[src/rtl/qeip_reset_sequencer.sv]
// Reset sequencer: qualifies PLL lock, then releases the peripheral domain
// followed by the core domain; tracks the last reset cause and lock losses.
module qeip_reset_sequencer #(
    parameter int SYNC_STAGES    = 2,
    parameter int LOCK_STABLE    = 16,
    parameter int HOLD_CYCLES    = 32,
    parameter int STAGGER_CYCLES = 4
) (
    input  logic       clk,
    input  logic       rstnn,
    input  logic       pll_locked,
    input  logic       sw_reset_req,
    output logic       rstnn_periph,
    output logic       rstnn_core,
    output logic       ready,
    output logic [1:0] reset_cause,
    output logic [7:0] lock_loss_count
);

    localparam int MAX_A   = (LOCK_STABLE > HOLD_CYCLES) ? LOCK_STABLE : HOLD_CYCLES;
    localparam int MAX_CNT = (MAX_A > STAGGER_CYCLES) ? MAX_A : STAGGER_CYCLES;
    // The counter only ever reaches MAX_CNT-1 before it is cleared.
    localparam int CNT_W   = (MAX_CNT > 1) ? $clog2(MAX_CNT) : 1;

    localparam logic [CNT_W-1:0] LOCK_LAST  = CNT_W'(LOCK_STABLE - 1);
    localparam logic [CNT_W-1:0] HOLD_LAST  = CNT_W'(HOLD_CYCLES - 1);
    localparam logic [CNT_W-1:0] STAG_LAST  = CNT_W'(STAGGER_CYCLES - 1);

    localparam logic [2:0] ST_ASSERT     = 3'd0;
    localparam logic [2:0] ST_WAIT_LOCK  = 3'd1;
    localparam logic [2:0] ST_HOLD       = 3'd2;
    localparam logic [2:0] ST_REL_PERIPH = 3'd3;
    localparam logic [2:0] ST_RUN        = 3'd4;

    localparam logic [1:0] CAUSE_EXT  = 2'd0;
    localparam logic [1:0] CAUSE_LOCK = 2'd1;
    localparam logic [1:0] CAUSE_SW   = 2'd2;

    logic [SYNC_STAGES-1:0] rst_sync;
    logic [SYNC_STAGES-1:0] lock_sync;
    logic                   rstnn_s;
    logic                   locked_s;

    // NOTE: reset asserts asynchronously but releases only after SYNC_STAGES
    // clk edges, so the rest of the block never sees a metastable release.
    always_ff @(posedge clk or negedge rstnn) begin
        if (!rstnn) begin
            rst_sync <= '0;
        end else begin
            rst_sync <= {rst_sync[SYNC_STAGES-2:0], 1'b1};
        end
    end

    always_ff @(posedge clk or negedge rstnn) begin
        if (!rstnn) begin
            lock_sync <= '0;
        end else begin
            lock_sync <= {lock_sync[SYNC_STAGES-2:0], pll_locked};
        end
    end

    assign rstnn_s  = rst_sync[SYNC_STAGES-1];
    assign locked_s = lock_sync[SYNC_STAGES-1];

    logic [2:0]       state, state_n;
    logic [CNT_W-1:0] cnt, cnt_n;
    logic             periph_n, core_n, ready_n;
    logic [1:0]       cause_n;
    logic [7:0]       llc_n;

    // NOTE: every next-state variable gets a default first so no path
    // through the case statement can infer a latch.
    always_comb begin
        state_n  = state;
        cnt_n    = cnt;
        periph_n = rstnn_periph;
        core_n   = rstnn_core;
        ready_n  = ready;
        cause_n  = reset_cause;
        llc_n    = lock_loss_count;

        case (state)
            ST_ASSERT: begin
                periph_n = 1'b0;
                core_n   = 1'b0;
                ready_n  = 1'b0;
                cnt_n    = '0;
                state_n  = ST_WAIT_LOCK;
            end
            ST_WAIT_LOCK: begin
                if (!locked_s) begin
                    cnt_n = '0;
                end else if (cnt == LOCK_LAST) begin
                    cnt_n   = '0;
                    state_n = ST_HOLD;
                end else begin
                    cnt_n = cnt + CNT_W'(1);
                end
            end
            ST_HOLD: begin
                if (cnt == HOLD_LAST) begin
                    cnt_n    = '0;
                    periph_n = 1'b1;
                    state_n  = ST_REL_PERIPH;
                end else begin
                    cnt_n = cnt + CNT_W'(1);
                end
            end
            ST_REL_PERIPH: begin
                if (cnt == STAG_LAST) begin
                    cnt_n   = '0;
                    core_n  = 1'b1;
                    ready_n = 1'b1;
                    state_n = ST_RUN;
                end else begin
                    cnt_n = cnt + CNT_W'(1);
                end
            end
            ST_RUN: begin
                if (sw_reset_req) begin
                    periph_n = 1'b0;
                    core_n   = 1'b0;
                    ready_n  = 1'b0;
                    cause_n  = CAUSE_SW;
                    state_n  = ST_ASSERT;
                end
            end
            default: begin
                periph_n = 1'b0;
                core_n   = 1'b0;
                ready_n  = 1'b0;
                cnt_n    = '0;
                state_n  = ST_ASSERT;
            end
        endcase

        // Lock loss overrides whatever the state logic above decided,
        // including a simultaneous software request in RUN.
        if (!locked_s && (state == ST_HOLD || state == ST_REL_PERIPH || state == ST_RUN)) begin
            periph_n = 1'b0;
            core_n   = 1'b0;
            ready_n  = 1'b0;
            cnt_n    = '0;
            cause_n  = CAUSE_LOCK;
            llc_n    = (lock_loss_count == 8'hFF) ? lock_loss_count : lock_loss_count + 8'd1;
            state_n  = ST_ASSERT;
        end
    end

    // NOTE: sequential state uses non-blocking assignments so every register
    // samples the pre-edge values regardless of evaluation order.
    always_ff @(posedge clk or negedge rstnn_s) begin
        if (!rstnn_s) begin
            state           <= ST_ASSERT;
            cnt             <= '0;
            rstnn_periph    <= 1'b0;
            rstnn_core      <= 1'b0;
            ready           <= 1'b0;
            reset_cause     <= CAUSE_EXT;
            lock_loss_count <= 8'd0;
        end else begin
            state           <= state_n;
            cnt             <= cnt_n;
            rstnn_periph    <= periph_n;
            rstnn_core      <= core_n;
            ready           <= ready_n;
            reset_cause     <= cause_n;
            lock_loss_count <= llc_n;
        end
    end

endmodule

[config.mk]
export PLATFORM = ihp-sg13g2
export DESIGN_NAME = qeip_reset_sequencer
export DESIGN_NICKNAME = d
export VERILOG_FILES = /design/src/rtl/qeip_reset_sequencer.sv
export SDC_FILE = /design/constraint.sdc
export NUM_CORES = 1
export LEC_CHECK = 0
export ABC_AREA = 1
export BUFFER_PORTS_ARGS = -buffer_cell sg13g2_buf_2
export CAP_MARGIN = 25
export CORE_MARGIN = 20
export CORE_UTILIZATION = 45
export CTS_CLUSTER_DIAMETER = 120
export DETAILED_ROUTE_END_ITERATION = 16
export PLACE_DENSITY = 0.64
export SETUP_SLACK_MARGIN = 0.02
export SLEW_MARGIN = 20
export SYNTH_ARGS = -nofsm -noshare
export SYNTH_HDL_FRONTEND = slang
export SYNTH_SLANG_ARGS = --single-unit
[constraint.sdc]
create_clock -name clk -period 1.16 [get_ports clk]
set_input_delay 0.116 -clock clk [delete_from_list [all_inputs] [get_ports clk]]
set_output_delay 0.116 -clock clk [all_outputs]
set_load 0.01 [all_outputs]
==> run metrics, run 1 <==
Core Box Area roughly 4400 um2; CTS Sinks 24; vias in the first global route 951; Global Route Usage Sum 0.04005; YS warnings 1; critical path's slowest cell dfrbpq_2; crit-path max FO 8; io pins 17; Synth-to-Final Area Change 13.67%; # diodes 0; # DRC 0; GRT overflow 0; required time worst endpoint between 1000 and 1500 ps; CTS HTree Levels 2; Antenna Nets Post-Route 0; routed wire length roughly 3.3 mm; Fin. Hold Viols 0; routability cong. 0.4888; Final Cell Area between 2000 and 2500 um2; placed inst area about 2300 um2; antenna violations before repair 0; worst slew pin tran a little over 200 ps; die height 109.6 um; max-fanout violation count 0; CP peak stage delay 220 ps; CTS root buffer buf_2; fillers 252; Yosys reg bits 24; DP HPWL 2.532 mm; CTS tree done; final worst slack 104.7 ps; die footprint between 10000 and 15000 um2; Fmax achieved approximately 0.95 GHz; arrival time at the worst endpoint between 1000 and 1500 ps; share of layout cells above drive strength 1 0.2679; Seq/Total Area, Yosys 0.5400; Mapped Nets 140; status finished clean; Clock Latency Late Sink 200 ps; worst slack, placed between 40 and 50 ps; CTS Buf Count 5; min-delay worst type input pin to async pin; Synth Instances 136; Max Root-Sink Buffers 2; average size of a mapped cell roughly 16 um2; initial core utilization 0.4902; nets roughly 170; Final period util 0.9098; chip width 109.6 um; element type at the critical path start flop; # port buffers 16; drt pass-1 iters 4; first-pass GRT wire length 5.371 mm; Metal4 wire length 52 um; Row Count 17; Final Setup Violations 0; worst vdd ir 0.01092 V; WL per Instance 19.44 um; total negative slack 0 ps; 1st-iter DRT viols 25; synthesized area ~2200 um2; Leakage 134.7 nW; vias 925; Rel. slew slack 0.9186; # Taps 0; total power draw 2.487 mW; Slew Limit Fails 0; worst clock skew 16.09 ps; CP endpoint kind flop; DRT Metal2 WL 1.774 mm; Netlist cell types 26; crit-path cells nand3_1 -> nor2b_2 -> nand2_2 -> nor2b_2 -> nand2b_2 -> nand2_2 -> buf_4 -> nand2_1 -> o21ai_1; maximum capacitance violations 0; Via-to-Cell Ratio 5.506; largest net degree at the start of global routing 9; RSZ-0062 raised after global routing true; post-layout min period 1055 ps; Metal3 WL 1.439 mm; WS Path Type flop to flop; Worst-path clk slew 70 ps; Pwr Density 1005 nW/um2
[through the flow]
step	hold WS, ps	util	instances
3_3_place_gp	184.8	0.5266	156
3_5_place_dp	184.2	0.5266	156
2_1_floorplan	148.2	-	136
6_report	110.1	0.5572	168
4_1_cts	2.968	0.5368	161
5_1_grt	87.82	0.5572	168
[worst max-delay path: cells and delay by family, from the launching register on]
family / cells / cell delay [ps]
AND/OR/NAND/NOR: 7 / 530
buffers and inverters: 1 / 120
flip-flops: 1 / 220
AO/OA/AOI/OAI: 1 / 40
[cell families after synthesis]
logic type	Yosys count	share of synthesized area
xor gates and xnor gates	8	0.05333
DFF	24	0.5400
AOI/OAI and AO/OA	23	0.1008
buffers and inverters	18	0.05750
other	1	0.003333
and+or+nand+nor	62	0.2450
[cell usage after synthesis]
master	count	share of area
a21o_1	1	0.0058
a21oi_1	9	0.038
a21oi_2	1	0.0067
a22oi_1	1	0.0050
buf_1	1	0.0033
buf_8	1	0.011
dfrbpq_1	24	0.54
inv_1	14	0.035
inv_2	1	0.0033
inv_4	1	0.0050
nand2_1	26	0.087
nand2_2	3	0.015
nand2b_1	1	0.0042
nand2b_2	1	0.0067
nand3_1	8	0.033
nand4_1	2	0.010
nor2_1	11	0.037
nor2_2	3	0.015
nor2b_1	2	0.0083
nor2b_2	3	0.018
nor3_1	1	0.0042
nor3_2	1	0.0075
o21ai_1	11	0.046
tiehi	1	0.0033
xnor2_1	5	0.033
xor2_1	3	0.020
[layout by cell type, fill, tap and decap left out, types with 2 or more instances in the layout]
| cell | instances |
|---|---|
| a21oi_1 | 8 |
| a21oi_2 | 2 |
| buf_1 | 8 |
| buf_2 | 23 |
| buf_4 | 2 |
| dfrbpq_1 | 20 |
| dfrbpq_2 | 4 |
| inv_1 | 14 |
| nand2_1 | 26 |
| nand2_2 | 3 |
| nand3_1 | 8 |
| nand4_1 | 2 |
| nor2_1 | 11 |
| nor2_2 | 3 |
| nor2b_2 | 4 |
| o21ai_1 | 11 |
| xnor2_1 | 5 |
| xor2_1 | 3 |
[report_power, final]
part	internal (mW)	switching [mW]
Combinational	0.325	0.391
Sequential	1.40	0.121
Clock	0.0865	0.164
Total	1.81	0.677
[final cells by class]
cell class	count	area (um2)	share of cell area
Tie cell	1	7.258	0.002933
Inverter	16	94.35	0.03812
Timing Repair Buffer	29	266.7	0.1078
Clock buffer	5	45.36	0.01833
Multi-Input combinational cell	93	878.2	0.3548
Sequential cell	24	1183	0.4780
[layer usage]
metal / track usage / up-vias / share of wire
Metal5: 0 / - / 0
Metal4: 0 / 0 / 0.016
Metal3: 0.06734 / 10 / 0.44
Metal2: 0.09637 / 400 / 0.54
Metal1: - / 515 / -
[what timing repair did]
item / 4_1_cts / 5_1_grt
hold buffers: 0 / 1
setup buffers: 0 / 6
hold endpoints to repair: 0 / 1
setup endpoints to repair: 0 / 10
resized for setup: 0 / 7
[state kept, by name, summed over array words and instances, names as in the netlist]
| register | cells |
|---|---|
| cnt | 5 |
| lock_loss_count | 8 |
| lock_sync | 2 |
| ready | 1 |
| reset_cause | 2 |
| rst_sync | 2 |
| rstnn_periph | 1 |
| state | 3 |
[final timing paths]
path / start / end / slack, ps / cells after the start
worst max-delay path: lock_loss_count[1]$_DFFE_PN0P_ / lock_loss_count[1]$_DFFE_PN0P_ / 100 / 9
worst min-delay path: rstnn / lock_sync[1]$_DFF_PN0_ / 110 / 1
worst max register to register: lock_loss_count[1]$_DFFE_PN0P_ / lock_loss_count[1]$_DFFE_PN0P_ / 100 / 9
worst min register to register: lock_sync[0]$_DFF_PN0_ / lock_sync[1]$_DFF_PN0_ / 190 / 0
max in group asynchronous: rst_sync[1]$_DFF_PN0_ / reset_cause[0]$_DFFE_PN0P_ / 460 / 1
min in group clk: sw_reset_req / state[2]$_DFFE_PN0P_ / 130 / 3
Note: power is estimated with default switching activity, not from simulation.
==> run 2, diff against run 1 <==
ABC_AREA = default   (was 1)
==> run metrics, run 2 <==
status finished clean (unchanged); antenna violations before repair 0 (unchanged); Commonest cells post-synth dfrbpq_1 (24), nor3_1 (11), a21oi_1 (10) (was nand2_1 (26), dfrbpq_1 (24), inv_1 (14), nor2_1 (11), o21ai_1 (11)); Pwr Density 596.4 nW/um2 (was 1005 nW/um2); CTS Buf Count 5 (unchanged); total power draw 1.469 mW (was 2.487 mW); # diodes 0 (unchanged); post-CTS sizing 0 (unchanged); CTS tree done (unchanged); drt pass-1 iters 4 (unchanged); Final Setup Violations 0 (unchanged); Worst-path clk slew 40 ps (was 70 ps); setup bufs post-CTS 0 (unchanged); nets 161 (was 174); 1st-iter DRT viols 69 (was 25); top_reg_cell synth dfrbpq_1 (unchanged); Clock Power Share 0.219 (was 0.101); share of layout cells above drive strength 1 0.1677 (was 0.2679); Worst R2R Path Depth 4 (was 9); max reg flops 8 (unchanged); synthesized area 2239 um2 (was 2177 um2); DP HPWL 2.640 mm (was 2.532 mm); DP Cell Count 149 (was 156); routability cong. 0.4983 (was 0.4888); io pins 17 (unchanged); crit-path max FO 5 (was 8); largest register by flop count lock_loss_count (unchanged); switching power total 0.1959 mW (was 0.6768 mW); RSZ-0062 raised after global routing false (was true); most common cell in the synthesized netlist dfrbpq_1 (was nand2_1); CTS HTree Levels 2 (unchanged); YS warnings 1 (unchanged); worst slew pin tran 344.0 ps (was 204.1 ps); # DRC 0 (unchanged); Finished Layout Cells 155 (was 168); CTS root buffer buf_4 (was buf_2); die height 110.5 um (was 109.6 um); # port buffers 16 (unchanged); most frequent cells in the layout dfrbpq_1 (24), buf_2 (16), nor3_1 (11) (was nand2_1 (26), buf_2 (23), dfrbpq_1 (20)); placed inst area 2373 um2 (was 2339 um2); Slew Limit Fails 0 (unchanged); initial core utilization 0.4972 (was 0.4902); WS Path Type flop to flop (unchanged); switching part of the total 0.1334 (was 0.2721); final worst slack 116.6 ps (was 104.7 ps); top cell type's share of synthesized area 0.5251 (was 0.5400); Leakage 138.8 nW (was 134.7 nW); CTS Sinks 24 (unchanged); CP endpoint kind flop (unchanged); Rel. slew slack 0.8628 (was 0.9186); Final period util 0.8995 (was 0.9098); Core Box Area 4503 um2 (was 4442 um2); Antenna Nets Post-Route 0 (unchanged); CTS Hold Bufs 0 (unchanged); max-fanout violation count 0 (unchanged); GRT overflow 0 (unchanged); largest net degree at the start of global routing 9 (unchanged); average size of a mapped cell 17.22 um2 (was 16.01 um2); vias 962 (was 925); vias in the first global route 967 (was 951); routed wire length 3.379 mm (was 3.266 mm); worst vdd ir 0.002437 V (was 0.01092 V); worst slack, placed 122.0 ps (was 47.23 ps); area leader, netlist dfrbpq_1 (unchanged); arrival time at the worst endpoint 1110 ps (was 1120 ps); Clock Latency Late Sink 190 ps (was 200 ps); Global Route Usage Sum 0.04013 (was 0.04005); Post-Route Utilization 0.5467 (was 0.5572); required time worst endpoint 1230 ps (was 1220 ps); Fin. Hold Viols 0 (unchanged); Mapped Nets 134 (was 140); largest cells by area after synthesis dfrbpq_1 (53%), nor3_1 (4.5%), a21oi_1 (4.1%) (was dfrbpq_1 (54%), nand2_1 (8.7%), o21ai_1 (4.6%)); end of the worst register-to-register path lock_loss_count[2]$_DFFE_PN0P_ (was lock_loss_count[1]$_DFFE_PN0P_); post-layout min period 1043 ps (was 1055 ps); Row Count 17 (unchanged); most common cell after layout, fill and taps aside dfrbpq_1 (was nand2_1); Max Root-Sink Buffers 2 (unchanged); Comb power frac 0.026 (was 0.288); R2R Setup Slk 120 ps (was 100 ps); min-delay worst type input pin to async pin (unchanged); Netlist cell types 27 (was 26); Final Cell Area 2462 um2 (was 2475 um2); total negative slack 0 ps (unchanged); maximum capacitance violations 0 (unchanged); # Taps 0 (unchanged); Synth-to-Final Area Change 9.968% (was 13.67%); WL per Instance 21.80 um (was 19.44 um); first-pass GRT wire length 5.508 mm (was 5.371 mm); element type at the critical path start flop (unchanged); Synth Instances 130 (was 136); part of the power in registers 0.755 (was 0.611); die footprint 12220 um2 (was 12000 um2); cell-internal power 1.272 mW (was 1.810 mW); Largest regs lock_loss_count (8), cnt (5), state (3) (unchanged); R2R Path Start lock_loss_count[1]$_DFFE_PN0P_ (unchanged); Via-to-Cell Ratio 6.206 (was 5.506); Fmax achieved 0.9584 GHz (was 0.9476 GHz); Yosys reg bits 24 (unchanged); Seq/Total Area, Yosys 0.5251 (was 0.5400); Fin Hold WS 124.9 ps (was 110.1 ps); chip width 110.5 um (was 109.6 um); worst clock skew 6.051 ps (was 16.09 ps)
==> run 2: worst max-delay path, stage by stage, from the launching register on <==
cell	delay (ps)
dfrbpq_1	230
nand4_1	190
nor4_2	290
nor3_1	100
xnor2_1	120
==> run 2: worst max path at each step <==
stage / startpoint / cells after the start / endpoint
after floorplan: state[1]$_DFFE_PN0P_ / 5 / lock_loss_count[6]$_DFFE_PN0P_
after global placement: lock_loss_count[3]$_DFFE_PN0P_ / 4 / lock_loss_count[1]$_DFFE_PN0P_
after detailed placement: lock_loss_count[1]$_DFFE_PN0P_ / 4 / lock_loss_count[2]$_DFFE_PN0P_
after CTS: lock_loss_count[1]$_DFFE_PN0P_ / 4 / lock_loss_count[2]$_DFFE_PN0P_
after global routing: lock_loss_count[3]$_DFFE_PN0P_ / 4 / lock_loss_count[2]$_DFFE_PN0P_
final: lock_loss_count[1]$_DFFE_PN0P_ / 4 / lock_loss_count[2]$_DFFE_PN0P_
==> run 2: cell type report <==
| cell class | instances | area, um2 |
|---|---|---|
| Clock buffer | 5 | 72.58 |
| Fill cell | 253 | 2041 |
| Inverter | 10 | 56.25 |
| Multi-Input combinational cell | 89 | 923.5 |
| Sequential cell | 24 | 1176 |
| Tie cell | 1 | 7.258 |
| Timing Repair Buffer | 26 | 226.8 |
==> run 2: cells by family (layout without fill, tap and decap cells) <==
family / after synthesis / in the layout / share of synthesized area
compound gates: 21 / 21 / 0.09072
buf+inv: 16 / 41 / 0.05916
flops: 24 / 24 / 0.5251
simple gates: 56 / 56 / 0.2391
other cells: 1 / 1 / 0.003242
mux: 3 / 3 / 0.02431
xor+xnor: 9 / 9 / 0.05835
==> run 2: power by group through the flow <==
stage	logic (mW)	clock network, mW	registers [mW]
floorplan	0.0232	0	1.12
global placement	0.0370	0	1.12
detailed placement	0.0369	0	1.12
CTS	0.0372	0.335	1.11
global route	0.0442	0.361	1.11
finish	0.0386	0.322	1.11
==> run 2: routing by layer <==
layer	global-route usage	wire [um]
Metal2	0.09667	1740
Metal4	0	34
Metal5	0	0
Metal3	0.06737	1604
